**src/rtl/cmd_sequencer_gen2_if.sv**
```systemverilog
// rtl/cmd_sequencer_gen2_if.sv - command word input, rasterizer handshake and status bundle
interface cmd_sequencer_gen2_if #(
  parameter int COORD_W = 3,
  parameter int PARAM_W = 5,
  parameter int CNT_W   = 8
);
  logic               en;
  logic [1:0]         cmd;
  logic [PARAM_W-1:0] param;
  logic               exec_valid;
  logic               exec_ready;
  logic [1:0]         exec_cmd;
  logic               exec_clear;
  logic [COORD_W-1:0] x1;
  logic [COORD_W-1:0] y1;
  logic [COORD_W-1:0] x2;
  logic [COORD_W-1:0] y2;
  logic [COORD_W-1:0] width;
  logic [COORD_W-1:0] height;
  logic               busy;
  logic               err_valid;
  logic [1:0]         err_code;
  logic [CNT_W-1:0]   cmd_count;

  modport master (
    output en, cmd, param, exec_ready,
    input  exec_valid, exec_cmd, exec_clear, x1, y1, x2, y2, width, height,
    input  busy, err_valid, err_code, cmd_count
  );

  modport slave (
    input  en, cmd, param, exec_ready,
    output exec_valid, exec_cmd, exec_clear, x1, y1, x2, y2, width, height,
    output busy, err_valid, err_code, cmd_count
  );
endinterface

```
**src/rtl/cmd_sequencer_gen2.sv**
```systemverilog
// rtl/cmd_sequencer_gen2.sv - decodes {en, cmd, param} words into draw commands for the rasterizer
module cmd_sequencer_gen2 #(
  parameter int COORD_W = 3,
  parameter int PARAM_W = 5,
  parameter int TIMEOUT = 8,
  parameter int CNT_W   = 8
) (
  input logic clk,
  input logic rst,
  cmd_sequencer_gen2_if.slave bus
);
  typedef enum logic [1:0] {IDLE, LOAD, ISSUE} state_t;

  localparam int TO_W = $clog2(TIMEOUT + 2);
  localparam logic [COORD_W-1:0] ALL_ONES = '1;

  state_t             state_q, state_d;
  logic [1:0]         idx_q, idx_d, need_q, need_d, cur_cmd_q, cur_cmd_d;
  logic [1:0]         exec_cmd_q, exec_cmd_d, err_code_q, err_code_d;
  logic [TO_W-1:0]    to_q, to_d;
  logic               exec_valid_q, exec_valid_d, exec_clear_q, exec_clear_d;
  logic               busy_q, busy_d, err_valid_q, err_valid_d;
  logic [COORD_W-1:0] x1_q, x1_d, y1_q, y1_d, x2_q, x2_d, y2_q, y2_d;
  logic [COORD_W-1:0] width_q, width_d, height_q, height_d;
  logic [CNT_W-1:0]   cmd_count_q, cmd_count_d;
  logic               start, handshake;

  always_comb begin
    state_d      = state_q;
    idx_d        = idx_q;
    need_d       = need_q;
    cur_cmd_d    = cur_cmd_q;
    exec_cmd_d   = exec_cmd_q;
    to_d         = to_q;
    exec_valid_d = exec_valid_q;
    exec_clear_d = exec_clear_q;
    x1_d         = x1_q;
    y1_d         = y1_q;
    x2_d         = x2_q;
    y2_d         = y2_q;
    width_d      = width_q;
    height_d     = height_q;
    cmd_count_d  = cmd_count_q;
    err_valid_d  = 1'b0;
    err_code_d   = 2'b00;
    start        = 1'b0;
    handshake    = exec_valid_q && bus.exec_ready;

    unique case (state_q)
      IDLE: start = bus.en && (bus.cmd != 2'b00);
      LOAD: begin
        if (bus.en && bus.cmd == 2'b00) begin
          // idx 1 is always y1; slots 2/3 depend on LINE vs RECT
          unique case (idx_q)
            2'd1:    y1_d = bus.param[COORD_W-1:0];
            2'd2:    if (cur_cmd_q == 2'b10) x2_d = bus.param[COORD_W-1:0];
                     else width_d = bus.param[COORD_W-1:0];
            default: if (cur_cmd_q == 2'b10) y2_d = bus.param[COORD_W-1:0];
                     else height_d = bus.param[COORD_W-1:0];
          endcase
          idx_d = idx_q + 2'd1;
          to_d  = '0;
          if (idx_q == need_q) begin
            state_d    = ISSUE;
            exec_cmd_d = cur_cmd_q;
          end
        end else if (bus.en) begin
          err_valid_d = 1'b1;
          err_code_d  = 2'b01;
          start       = 1'b1;
        end else begin
          to_d = to_q + TO_W'(1);
          if (TIMEOUT != 0 && to_d == TO_W'(TIMEOUT)) begin
            err_valid_d = 1'b1;
            err_code_d  = 2'b10;
            state_d     = IDLE;
            to_d        = '0;
          end
        end
      end
      ISSUE: begin
        if (bus.en) begin
          err_valid_d = 1'b1;
          err_code_d  = 2'b11;
        end
        // first ISSUE cycle arms exec_valid, which is why issue latency is two edges
        exec_valid_d = 1'b1;
        if (handshake) begin
          state_d      = IDLE;
          exec_valid_d = 1'b0;
          exec_cmd_d   = 2'b00;
          cmd_count_d  = cmd_count_q + CNT_W'(1);
        end
      end
      default: state_d = IDLE;
    endcase

    if (start) begin
      exec_clear_d = 1'b0;
      idx_d        = 2'd1;
      to_d         = '0;
      cur_cmd_d    = bus.cmd;
      if (bus.cmd == 2'b01 && (&bus.param)) begin
        x1_d         = ALL_ONES;
        y1_d         = ALL_ONES;
        exec_clear_d = 1'b1;
        exec_cmd_d   = 2'b01;
        state_d      = ISSUE;
      end else begin
        x1_d    = bus.param[COORD_W-1:0];
        need_d  = (bus.cmd == 2'b01) ? 2'd1 : 2'd3;
        state_d = LOAD;
      end
    end

    busy_d = (state_d == ISSUE);
  end

  always_ff @(posedge clk) begin
    if (rst) begin
      state_q      <= IDLE;
      idx_q        <= '0;
      need_q       <= '0;
      cur_cmd_q    <= '0;
      exec_cmd_q   <= '0;
      to_q         <= '0;
      exec_valid_q <= 1'b0;
      exec_clear_q <= 1'b0;
      busy_q       <= 1'b0;
      err_valid_q  <= 1'b0;
      err_code_q   <= '0;
      x1_q         <= '0;
      y1_q         <= '0;
      x2_q         <= '0;
      y2_q         <= '0;
      width_q      <= '0;
      height_q     <= '0;
      cmd_count_q  <= '0;
    end else begin
      state_q      <= state_d;
      idx_q        <= idx_d;
      need_q       <= need_d;
      cur_cmd_q    <= cur_cmd_d;
      exec_cmd_q   <= exec_cmd_d;
      to_q         <= to_d;
      exec_valid_q <= exec_valid_d;
      exec_clear_q <= exec_clear_d;
      busy_q       <= busy_d;
      err_valid_q  <= err_valid_d;
      err_code_q   <= err_code_d;
      x1_q         <= x1_d;
      y1_q         <= y1_d;
      x2_q         <= x2_d;
      y2_q         <= y2_d;
      width_q      <= width_d;
      height_q     <= height_d;
      cmd_count_q  <= cmd_count_d;
    end
  end

  assign bus.exec_valid = exec_valid_q;
  assign bus.exec_cmd   = exec_cmd_q;
  assign bus.exec_clear = exec_clear_q;
  assign bus.x1         = x1_q;
  assign bus.y1         = y1_q;
  assign bus.x2         = x2_q;
  assign bus.y2         = y2_q;
  assign bus.width      = width_q;
  assign bus.height     = height_q;
  assign bus.busy       = busy_q;
  assign bus.err_valid  = err_valid_q;
  assign bus.err_code   = err_code_q;
  assign bus.cmd_count  = cmd_count_q;
endmodule

```
**src/flat_wrapper.sv**
```systemverilog
// flat-port wrapper written by rule: the top's interface ports become plain ports
module cmd_sequencer_gen2_flat 
#(
  parameter int COORD_W = 3,
  parameter int PARAM_W = 5,
  parameter int TIMEOUT = 8,
  parameter int CNT_W   = 8
)
  (clk, rst, bus_en, bus_cmd, bus_param, bus_exec_ready, bus_exec_valid, bus_exec_cmd, bus_exec_clear, bus_x1, bus_y1, bus_x2, bus_y2, bus_width, bus_height, bus_busy, bus_err_valid, bus_err_code, bus_cmd_count);
  cmd_sequencer_gen2_if #(.COORD_W(COORD_W), .PARAM_W(PARAM_W), .CNT_W(CNT_W)) bus_i ();
  input logic clk;
  input logic rst;
  input wire logic [$bits(bus_i.en)-1:0] bus_en;
  input wire logic [$bits(bus_i.cmd)-1:0] bus_cmd;
  input wire logic [$bits(bus_i.param)-1:0] bus_param;
  input wire logic [$bits(bus_i.exec_ready)-1:0] bus_exec_ready;
  output wire logic [$bits(bus_i.exec_valid)-1:0] bus_exec_valid;
  output wire logic [$bits(bus_i.exec_cmd)-1:0] bus_exec_cmd;
  output wire logic [$bits(bus_i.exec_clear)-1:0] bus_exec_clear;
  output wire logic [$bits(bus_i.x1)-1:0] bus_x1;
  output wire logic [$bits(bus_i.y1)-1:0] bus_y1;
  output wire logic [$bits(bus_i.x2)-1:0] bus_x2;
  output wire logic [$bits(bus_i.y2)-1:0] bus_y2;
  output wire logic [$bits(bus_i.width)-1:0] bus_width;
  output wire logic [$bits(bus_i.height)-1:0] bus_height;
  output wire logic [$bits(bus_i.busy)-1:0] bus_busy;
  output wire logic [$bits(bus_i.err_valid)-1:0] bus_err_valid;
  output wire logic [$bits(bus_i.err_code)-1:0] bus_err_code;
  output wire logic [$bits(bus_i.cmd_count)-1:0] bus_cmd_count;
  assign bus_i.en = bus_en;
  assign bus_i.cmd = bus_cmd;
  assign bus_i.param = bus_param;
  assign bus_i.exec_ready = bus_exec_ready;
  assign bus_exec_valid = bus_i.exec_valid;
  assign bus_exec_cmd = bus_i.exec_cmd;
  assign bus_exec_clear = bus_i.exec_clear;
  assign bus_x1 = bus_i.x1;
  assign bus_y1 = bus_i.y1;
  assign bus_x2 = bus_i.x2;
  assign bus_y2 = bus_i.y2;
  assign bus_width = bus_i.width;
  assign bus_height = bus_i.height;
  assign bus_busy = bus_i.busy;
  assign bus_err_valid = bus_i.err_valid;
  assign bus_err_code = bus_i.err_code;
  assign bus_cmd_count = bus_i.cmd_count;
  cmd_sequencer_gen2 #(.COORD_W(COORD_W), .PARAM_W(PARAM_W), .TIMEOUT(TIMEOUT), .CNT_W(CNT_W)) u_core (.clk(clk), .rst(rst), .bus(bus_i));
endmodule
```
**config.mk**
```make
export PLATFORM = ihp-sg13g2
export DESIGN_NAME = cmd_sequencer_gen2_flat
export DESIGN_NICKNAME = d
export VERILOG_FILES = /design/src/rtl/cmd_sequencer_gen2_if.sv /design/src/rtl/cmd_sequencer_gen2.sv /design/src/flat_wrapper.sv
export SDC_FILE = /design/constraint.sdc
export NUM_CORES = 1
export LEC_CHECK = 0
export ABC_AREA = 0
export BUFFER_PORTS_ARGS = -buffer_cell sg13g2_buf_2
export CORE_MARGIN = 20
export CORE_UTILIZATION = 35
export CTS_CLUSTER_DIAMETER = 150
export DETAILED_ROUTE_END_ITERATION = 8
export SKIP_CTS_REPAIR_TIMING = 1
export SLEW_MARGIN = 15
export SYNTH_ARGS = -nofsm -noshare
export SYNTH_HDL_FRONTEND = slang
export SYNTH_SLANG_ARGS = --single-unit
```
**constraint.sdc**
```tcl
create_clock -name clk -period 1.4 [get_ports clk]
set_input_delay 0.28 -clock clk [delete_from_list [all_inputs] [get_ports clk]]
set_output_delay 0.28 -clock clk [all_outputs]
set_load 0.01 [all_outputs]
```
**After elaboration in Yosys (flattened, before gate mapping)**

Cells that the tools add are included.

- Word-level logic and storage cells: 97
- Input bits: 11
- Output and inout bits: 34
- Flip-flop bits (word level): 46

- Bitwise gates (word level): 3
- Equality and inequality tests: 10
- Add/sub/neg operators: 3
- Reduce and logical (&&, ||, !) cells: 21
- Mux-type cells: 41

Operator list:

| kind | count |
|---|---|
| $mux 2 | 17 |
| $mux 3 | 6 |
| $reduce_and 4->1 | 4 |
| $mux 4 | 3 |
| $mux 1 | 10 |
| $reduce_and 2->1 | 5 |
| $add 8x1->8 const B | 1 |
| $eq 2x2->1 const B | 4 |
| $pmux 2 s2 | 2 |
| $eq 2x1->1 const B | 3 |
| $pmux 2 s3 | 1 |
| $reduce_bool 2->1 | 3 |
| $reduce_and 5->1 | 1 |
| $add 4x1->4 const B | 1 |
| $eq 4x4->1 const B | 1 |
| $logic_and 1x1->1 | 4 |
| $logic_not 2->1 | 2 |
| $pmux 1 s2 | 2 |
| $reduce_or 2->1 | 2 |
| $not 1->1 | 3 |
| $add 2x1->2 const B | 1 |
| $eq 2x2->1 | 1 |
| $ne 2x1->1 const B | 1 |

**Logic depth before layout (Yosys ltp)**

Gate-level depths: netlist (run 1).

- Depth in word-level cells: 8
- Gate-level depth with buffers: 5
- Depth with buffers taken out: 4

**Worst setup path after synthesis (run 1)**

No wires, ideal clock.

- Path kind: input to register
- From: input bus_cmd[0]
- To: register u_core.height_q[0] (netlist: u_core.bus.height[0])
- Arrival time: 0.893 ns
- Data required time: 1.274 ns
- Path buffers: 1
- Stages on the path: 5
- Setup slack: 0.381 ns
- Setup time: 0.126 ns
- Cell sequence: or2_1 -> buf_4 -> nor4_2 -> nand2b_1 -> a21oi_1

- Cells in the longest elaborated chain, start to end: 3

RTL lines:

| item | line | RTL |
|---|---|---|
| start, declared | flat_wrapper.sv:14 | `input wire logic [$bits(bus_i.cmd)-1:0] bus_cmd;` |
| $logic_not 2->1 | cmd_sequencer_gen2.sv:52 | `if (bus.en && bus.cmd == 2'b00) begin` |
| $logic_and 1x1->1 | cmd_sequencer_gen2.sv:52 |  |
| $reduce_and 4->1 (no line) | -- |  |
| end signal, assigned | cmd_sequencer_gen2.sv:156 | `height_q <= height_d;` |
| end, declared | cmd_sequencer_gen2.sv:24 | `logic [COORD_W-1:0] width_q, width_d, height_q, height_d;` |

No other way between the ends.
A chain may end at the register's enable or synchronous reset.

**Worst setup path in the final report (run 1)**

- From: register u_core.state_q[0]
- To: register u_core.y2_q[2] (netlist: u_core.bus.y2[2])

- Cells in the longest elaborated chain, start to end: 2

RTL lines:

| item | line | RTL |
|---|---|---|
| start, declared | cmd_sequencer_gen2.sv:17 | `state_t state_q, state_d;` |
| start signal, assigned | cmd_sequencer_gen2.sv:140 | `state_q <= state_d;` |
| $eq 2x1->1 | cmd_sequencer_gen2.sv:49 | `unique case (state_q)` |
| $reduce_and 4->1 (no line) | -- |  |
| end signal, assigned | cmd_sequencer_gen2.sv:154 | `y2_q <= y2_d;` |
| end, declared | cmd_sequencer_gen2.sv:23 | `logic [COORD_W-1:0] x1_q, x1_d, y1_q, y1_d, x2_q, x2_d, y2_q, y2_d;` |

No other way between the ends.

==> impl_metrics.toml, run 1 <==
[status]
status = "finished clean"

[timing]
finalClockSkew_ns = 0.00503
fin_hold_ws_ns = 0.237
max_freq_mhz = 886
relSlewSlack = 0.878
fin_crit_sh = 0.806
drv_fanout = 0
slew_viol_final = 0
worst_slew_pin_slew_ns = 0.305
setup_ws_ns = 0.271
rsz0062_at_grt = "no"
period_minus_slack_ns = 1.13
fin_setup_tns_ns = 0
hold_viol_final = 0
setup_viol = 0

[logic_synthesis]
yosys_warnings = 1
syn_avg_cell_area_um2 = 17.1
yosys_register_bits = 45
ys_seq_area_frac = 0.550
synthDistinctLibCells = 28
postSynthCellCount = 234
syn_area_um2 = 4010

[clock_network]
h-tree-depth = 3
clock_latency_ns = 0.23
clk_pin_slew_worst_paths_ns = 0.05
root_buffer = "buf_4"
clock-sinks = 45
cts_tree = "built"
cts-buffers-inserted = 9
cts_max_path_buffers = 2

[worst_setup_path]
critPathBufInv = 1
cp_cell_sequence = "nand3b_1, buf_2, nor4_2, nand2b_1, a21oi_1"
critPathRequiredTime_ns = 1.51
worstPathArrival_ns = 1.24
crit_path_start_kind = "flop"
ff2ff_path_depth = 5
critPathCaptureType = "flop"
cp_max_fo = 8
r2r_end = "u_core.bus.y2[2]$_SDFFE_PP0P_"
slowest_delay_ns = 0.30
r2r_start = "u_core.state_q[0]$_SDFF_PP0_"
cp_top_family = "simple AND/OR/NAND/NOR gates"
critPathKind = "reg2reg"
cp_slowest_cell = "nor4_2"
r2r_slack_ns = 0.27

[worst_hold_path]
min-delay-start = "rst"
min_to = "u_core.state_q[0]$_SDFF_PP0_"
worstHoldPathCells = 2
min_path_type = "in2reg"

[placed_design]
portBuffers = 44
hpwl_um = 5970
gp_congestion = 0.483
dpl_worst_slack_ns = 0.107

[floorplanning]
die_h_um = 147
row_count = 27
start_util = 0.369
ioPinCount = 45
fp.dieArea_um2 = 21600
taps = 0
fp.dieW_um = 147
core_area_um2 = 10900

[cells_and_area]
syn2layout_area_growth_pct = 22.0
nets = 348
drive_gt1_frac = 0.186
utilization = 0.450
fill_cells = 681
n_antenna_cell = 0

[routing]
vias = 1795
dr_wl_metal3_um = 3030
vias_per_cell = 5.31
metal2_length_um = 4580
wl_per_cell_um = 22.7
drt-total-wl_um = 7670
drtIter0Drc = 70
wl_metal4_um = 65
drc = 0
first_pass_iters = 4
ant_nets = 0

[grt]
grt_start_max_net_pins = 9
grt.overflow.total = 0
grt_pass1_vias = 1890
antenna_found_initial = 0
grt_usage = 0.0497
grt_pass1_wl_um = 11900

[power_and_ir_drop]
powerDensity_nw_per_um2 = 496
leakage_nw = 386
ir_drop_mv = 3.63

[flow_run]
maxCapViolCount = 0
==> sequential cells by signal, summed over array words and instances (netlist names), 2 cells and up <==
register and flops:
u_core.cur_cmd_q 2, u_core.bus.width 3, u_core.bus.y2 3, u_core.bus.cmd_count 8
u_core.need_q 2, u_core.bus.x1 3, u_core.bus.err_code 2, u_core.bus.y1 3
u_core.bus.height 3, u_core.to_q 4, u_core.bus.exec_cmd 2, u_core.bus.x2 3
u_core.idx_q 2
==> metrics by stage <==
stage	area, µm²	power, W	std cells
3_3_place_gp	4750	0.00192	326
2_1_floorplan	4330	0.00187	278
4_1_cts	4900	0.00245	338
3_5_place_dp	4750	0.00192	326
6_report	4900	0.00243	338
5_1_grt	4900	0.00251	338
==> power breakdown <==
part           switching [W]  total, W  internal [W]
Sequential         0.0000127   0.00177       0.00176
Combinational      0.0000811  0.000124     0.0000426
Clock               0.000286  0.000529      0.000243
Total               0.000380   0.00243       0.00205
==> cell type report <==
cell class / instances / area (µm²) / share of cell area
clock inverter: 3 / 16.3 / 0.00334
clock buffer: 9 / 131 / 0.0267
multi-input combinational: 165 / 1640 / 0.336
timing repair buffer: 56 / 492 / 0.100
sequential: 45 / 2200 / 0.450
inverter: 15 / 81.6 / 0.0167
tie: 45 / 327 / 0.0667
==> worst max-delay path by stage <==
stage	cells past startpoint	from	end
after floorplan	5	bus_cmd[0]	u_core.bus.height[0]$_SDFFE_PP0P_
after global placement	6	bus_cmd[1]	u_core.bus.y1[1]$_SDFF_PP0_
after detailed placement	7	bus_cmd[0]	u_core.idx_q[0]$_SDFFE_PP0P_
after CTS	5	u_core.state_q[0]$_SDFF_PP0_	u_core.bus.y2[2]$_SDFFE_PP0P_
after global routing	5	u_core.state_q[0]$_SDFF_PP0_	u_core.bus.y2[1]$_SDFFE_PP0P_
final	5	u_core.state_q[0]$_SDFF_PP0_	u_core.bus.y2[2]$_SDFFE_PP0P_
==> routing by layer <==
layer,global-route usage,up-vias,share of wire
Metal5,0,-,0
Metal4,0,0,0.0085
Metal3,0.0717,22,0.39
Metal2,0.135,792,0.60
Metal1,-,981,-
==> kinds of logic (layout without fill, tap and decap cells) <==
group / after synthesis / in the layout / share of synthesized area
other: 1 / 45 / 0.00181
flip-flops: 45 / 45 / 0.550
multiplexers: 5 / 5 / 0.0226
buffers and inverters: 23 / 83 / 0.0389
AO/OA/AOI/OAI: 39 / 39 / 0.0918
XOR/XNOR: 11 / 11 / 0.0398
AND/OR/NAND/NOR: 110 / 110 / 0.256
==> synth_stat cells <==
master / number / area, µm²
inv_1: 15 / 81.6
nor2b_2: 1 / 12.7
and2_1: 3 / 27.2
nor3_1: 7 / 63.5
nand2b_1: 19 / 172
xor2_1: 7 / 102
a21oi_1: 27 / 245
or4_1: 3 / 43.5
nor2_1: 18 / 131
buf_1: 5 / 36.3
dfrbpq_1: 45 / 2200
buf_2: 1 / 9.07
a22oi_1: 2 / 21.7
tiehi: 1 / 7.26
or2_1: 3 / 27.2
nor2b_1: 5 / 45.4
mux2_1: 5 / 90.7
nand3b_1: 1 / 12.7
or3_1: 2 / 25.4
nor4_2: 6 / 131
nand3_1: 6 / 54.4
xnor2_1: 4 / 58.1
nand2_1: 31 / 225
nor4_1: 2 / 21.8
a221oi_1: 2 / 29.0
o21ai_1: 8 / 72.6
nand4_1: 3 / 32.7
buf_4: 2 / 29.0
==> cells in the final DEF, fill, tap and decap left out <==
master,n
buf_2,47
dfrbpq_1,45
tiehi,45
nand2_1,31
a21oi_1,27
nand2b_1,19
inv_1,18
nor2_1,18
buf_4,9
buf_1,9
o21ai_1,8
xor2_1,7
nor3_1,7
nand3_1,6
nor4_2,6
nor2b_1,5
mux2_1,5
xnor2_1,4
or2_1,3
and2_1,3
or4_1,3
nand4_1,3
a221oi_1,2
or3_1,2
nor4_1,2
a22oi_1,2
nor2b_2,1
nand3b_1,1
Note: power is estimated with default switching activity, not from simulation.
==> run 2: changes to the inputs <==
==> constraint.sdc (replaced) <==
create_clock -name clk -period 1 [get_ports clk]
set_input_delay 0.2 -clock clk [delete_from_list [all_inputs] [get_ports clk]]
set_output_delay 0.2 -clock clk [all_outputs]
set_load 0.01 [all_outputs]
==> run 2 against run 1 <==
The flow now finishes with violations (setup timing); hold slack worse by 0.089 ns; die area unchanged; sequential share of layout area shrank 3.7 points; utilization is 4.1 points higher; register-to-register slack lost 0.34 ns; via count up 6.4%; global-route usage increased by 0.11 points; total power rose by 42%; setup slack lost 0.34 ns; routed wire length increased by 2.1%; final cell count up 11%; non-clock buffer count grew 38; critical endpoint is now u_core.bus.y2[1]$_SDFFE_PP0P_.
==> impl_metrics.toml, run 2 (synthesis gave the netlist of run 1 again) <==
[status]
status = "finished, violations left"
violations = "setup timing"

[worst_setup_path]
cp_cell_sequence = "nand3b_1, buf_8, buf_8, nor4_2, buf_2, nand2_1, a21oi_1"
slowest_delay_ns = 0.19
critPathBufInv = 3
cp_slowest_cell = "dfrbpq_2"
crit_path_frequent_cell = "buf_8"
critPathCaptureType = "flop"
critPathRequiredTime_ns = 1.11
crit_path_start_kind = "flop"
critPathKind = "reg2reg"
cp_max_fo = 8
worstPathArrival_ns = 1.18
cp_top_family = "simple AND/OR/NAND/NOR gates"

[routing]
drt-total-wl_um = 7830
drtIter0Drc = 67
wl_per_cell_um = 20.8
vias_per_cell = 5.08
ant_nets = 0
vias = 1909
first_pass_iters = 4
drc = 0

[cells_and_area]
nets = 386
drive_gt1_frac = 0.255
n_antenna_cell = 0
syn2layout_area_growth_pct = 33.1
utilization = 0.491
largest_reg_flops = 8
final_common_cell = "buf_2"
final_cell_mix = "buf_2 (56), tiehi (45), dfrbpq_1 (43)"

[grt]
grt.overflow.total = 0
grt_pass1_vias = 1968
grt_start_max_net_pins = 9
grt_pass1_wl_um = 12100
grt_usage = 0.0508
antenna_found_initial = 0

[clock_network]
cts_tree = "built"
h-tree-depth = 3
clk_pin_slew_worst_paths_ns = 0.05
clock-sinks = 45
cts_max_path_buffers = 2
root_buffer = "buf_4"
cts-buffers-inserted = 9
clock_latency_ns = 0.24

[power_and_ir_drop]
seqPwrFrac = 0.720
p_int_w = 0.00289
ir_drop_mv = 5.10
swShare = 0.160
powerDensity_nw_per_um2 = 645
clkPwrFrac = 0.219
switchingPower_w = 0.000552
leakage_nw = 365
power_frac_comb = 0.061

[timing]
fin_hold_ws_ns = 0.148
setup_viol = 14
fin_crit_sh = 1.07
period_minus_slack_ns = 1.07
setup_ws_ns = -0.0680
rsz0062_at_grt = "yes"
slew_viol_final = 0
max_freq_mhz = 936
drv_fanout = 0
relSlewSlack = 0.920
worst_slew_pin_slew_ns = 0.202
hold_viol_final = 0
finalClockSkew_ns = 0.00636

[placed_design]
gp_congestion = 0.481
portBuffers = 44
hpwl_um = 6030

[floorplanning]
ioPinCount = 45
fp.dieW_um = 147
fp.dieArea_um2 = 21600
die_h_um = 147
core_area_um2 = 10900
row_count = 27
taps = 0
start_util = 0.369

[worst_hold_path]
min_path_type = "in2reg"

[flow_run]
maxCapViolCount = 0
[run 2: changes by cell type in the layout (fill, tap and decap cells not counted), sizes merged]
cell / change
buf: +38
[run 2: layout make-up]
class	instances	area, µm²
clock buffer	9	131
clock inverter	3	16.3
fill	659	5540
inverter	15	81.6
multi-input combinational	165	1740
sequential	45	2210
tie	45	327
timing repair buffer	94	838
[run 2: worst paths after layout]
| path | to | startpoint | cells past startpoint | slack [ns] |
|---|---|---|---|---|
| min | u_core.bus.busy$_SDFF_PP0_ | rst | 2 | 0.15 |
| max | u_core.bus.y2[1]$_SDFFE_PP0P_ | u_core.bus.busy$_SDFF_PP0_ | 7 | -0.07 |
| min reg2reg | u_core.to_q[3]$_SDFFE_PP0P_ | u_core.to_q[3]$_SDFFE_PP0P_ | 2 | 0.28 |
| max reg2reg | u_core.bus.y2[1]$_SDFFE_PP0P_ | u_core.bus.busy$_SDFF_PP0_ | 7 | -0.07 |
[run 2: per-layer routing]
metal   part of all wire  routed length, µm  up-vias  GRT usage
Metal5                 0                  0        -          0
Metal1                 -                  -     1066          -
Metal2              0.58               4560      826      0.132
Metal3              0.41               3180       17     0.0781
Metal4             0.011                 84        0          0
[run 2: power groups by stage]
stage	Combinational (W)	Clock, W	Sequential [W]
2_1_floorplan	0.000108	0	0.00251
3_3_place_gp	0.000191	0	0.00251
3_5_place_dp	0.000195	0	0.00251
4_1_cts	0.000196	0.000775	0.00248
5_1_grt	0.000236	0.000855	0.00248
6_report	0.000211	0.000753	0.00248
[run 2: through the flow]
| stage | cell area [µm²] | power, W | TNS, ns | setup WS, ns | cells |
|---|---|---|---|---|---|
| after floorplan | 4330 | 0.00262 | 0 | 0.0309 | 278 |
| after global placement | 5010 | 0.00270 | -1.98 | -0.125 | 356 |
| after detailed placement | 5010 | 0.00271 | -2.38 | -0.158 | 356 |
| after CTS | 5160 | 0.00345 | -0.380 | -0.0792 | 368 |
| after global routing | 5340 | 0.00357 | -1.47 | -0.136 | 376 |
| final | 5340 | 0.00344 | -0.482 | -0.0680 | 376 |
==> run 3: changes to the inputs <==
--- a/config.mk
+++ b/config.mk
@@ -8,11 +8,13 @@
 export ABC_AREA = 0
 export BUFFER_PORTS_ARGS = -buffer_cell sg13g2_buf_2
 export CORE_MARGIN = 20
-export CORE_UTILIZATION = 35
+export CORE_UTILIZATION = 50
 export CTS_CLUSTER_DIAMETER = 150
 export DETAILED_ROUTE_END_ITERATION = 8
+export PLACE_DENSITY = 0.78
 export SKIP_CTS_REPAIR_TIMING = 1
 export SLEW_MARGIN = 15
 export SYNTH_ARGS = -nofsm -noshare
 export SYNTH_HDL_FRONTEND = slang
 export SYNTH_SLANG_ARGS = --single-unit
+export TNS_END_PERCENT = 100
==> run 3 against run 2 <==
The run still ends with setup timing unresolved; sequential power about the same; die area is 22% lower; sequential cell count unchanged; clock skew is 0.0013 ns lower; non-clock buffer count decreased by 4; sequential share of layout area about the same; final cell count shrank 1.1%; clock power shrank 3%; first-iteration DRC count increased by 46%; total power fell by 0.45%; routed wire length up 1.1%; largest cell class unchanged.
==> impl_metrics.toml, run 3 (synthesis gave the netlist of run 1 again) <==
[cells_and_area]
nets = 382
final_cell_mix = "buf_2 (53), dfrbpq_1 (45), tiehi (45)"
n_antenna_cell = 0
layout.cells.non_filler = 372
final_area_um2 = 5330
syn2layout_area_growth_pct = 32.7
largest_reg_flops = 8
final_common_cell = "buf_2"
drive_gt1_frac = 0.250

[worst_setup_path]
critPathKind = "reg2reg"
cp-startpoint = "u_core.bus.busy$_SDFF_PP0_"
worstPathArrival_ns = 1.14
cp_max_fo = 8
cp_cell_sequence = "nand3b_1, buf_8, or4_1, mux2_1, a21oi_1"
slowest_delay_ns = 0.23
r2r_start = "u_core.bus.busy$_SDFF_PP0_"
cp_slowest_cell = "or4_1"
critPathRequiredTime_ns = 1.10
critPathCaptureType = "flop"
crit_path_start_kind = "flop"

[timing]
worst_slew_pin_slew_ns = 0.235
period_minus_slack_ns = 1.04
fin_hold_ws_ns = 0.164
hold_viol_final = 0
setup_viol = 7
finalClockSkew_ns = 0.00506
relSlewSlack = 0.906
drv_fanout = 0
rsz0062_at_grt = "yes"
fin_crit_sh = 1.04
max_freq_mhz = 958
slew_viol_final = 0
setup_ws_ns = -0.0435

[floorplanning]
fp.dieW_um = 130
taps = 0
start_util = 0.540
row_count = 22
ioPinCount = 45
core_area_um2 = 7420
fp.dieArea_um2 = 16800
die_h_um = 130

[clock_network]
clock_latency_ns = 0.23
cts_max_path_buffers = 2
cts_tree = "built"
h-tree-depth = 3
clock-sinks = 45
root_buffer = "buf_4"
clk_pin_slew_worst_paths_ns = 0.05
cts-buffers-inserted = 9

[power_and_ir_drop]
ir_drop_mv = 5.86
powerDensity_nw_per_um2 = 644
totalPowerFinal_w = 0.00343
leakage_nw = 158

[status]
violations = "setup timing"
status = "finished, violations left"

[placed_design]
dpl_worst_slack_ns = -0.119
dpl-instance-area_um2 = 5030
gp_congestion = 0.492
dp.cells = 359
hpwl_um = 6110
portBuffers = 44

[routing]
drtIter0Drc = 98
vias_per_cell = 5.12
vias = 1906
drc = 0
drt-total-wl_um = 7910
first_pass_iters = 4
ant_nets = 0
wl_per_cell_um = 21.3

[grt]
grt_pass1_wl_um = 12300
grt.overflow.total = 0
antenna_found_initial = 0
grt_pass1_vias = 2012
grt_usage = 0.0674
grt_start_max_net_pins = 9

[flow_run]
maxCapViolCount = 0

[worst_hold_path]
min_path_type = "in2reg"
min-delay-start = "rst"
-- run 3: cell count changes in the layout (fill, tap and decap cells not counted), sizes merged --
cell / before / now
buf: 103 / 99
-- run 3: layout make-up --
class,instances,area [µm²]
Tie cell,45,327
Multi-Input combinational cell,165,1740
Clock inverter,3,16.3
Sequential cell,45,2200
Fill cell,361,2100
Timing Repair Buffer,90,827
Clock buffer,9,131
Inverter,15,81.6
-- run 3: path summary, 6_finish.rpt --
path / end / slack (ns) / cells past startpoint
setup / recovery: u_core.bus.y1[0]$_SDFF_PP0_ / -0.04 / 5
hold / removal: u_core.idx_q[1]$_SDFFE_PP0P_ / 0.16 / 2
setup reg to reg: u_core.bus.y1[0]$_SDFF_PP0_ / -0.04 / 5
hold reg to reg: u_core.to_q[3]$_SDFFE_PP0P_ / 0.28 / 2
-- run 3: power breakdown --
part	total, W	internal (W)	switching [W]
clock network	0.000734	0.000340	0.000394
registers	0.00248	0.00246	0.0000155
logic	0.000215	0.0000859	0.000129
total	0.00343	0.00289	0.000538
-- run 3: layer usage --
metal,GRT usage,vias up,share of wire,wire (µm)
Metal3,0.100,33,0.41,3210
Metal4,0.00375,0,0.033,258
Metal2,0.176,822,0.56,4450
Metal5,0,-,0,0
Metal1,-,1051,-,-
-- run 3: worst max-delay path: cells and delay by family (launching register included) --
kind / cells / cell delay [ns]
compound gates: 1 / 0.08
mux: 1 / 0.15
buf+inv: 1 / 0.12
flops: 1 / 0.18
simple gates: 2 / 0.37
-- run 3: through the flow --
step,util,TNS (ns)
floorplan,-,0
global placement,0.678,-1.63
detailed placement,0.678,-2.28
CTS,0.698,-0.166
global route,0.717,-1.44
finish,0.717,-0.150
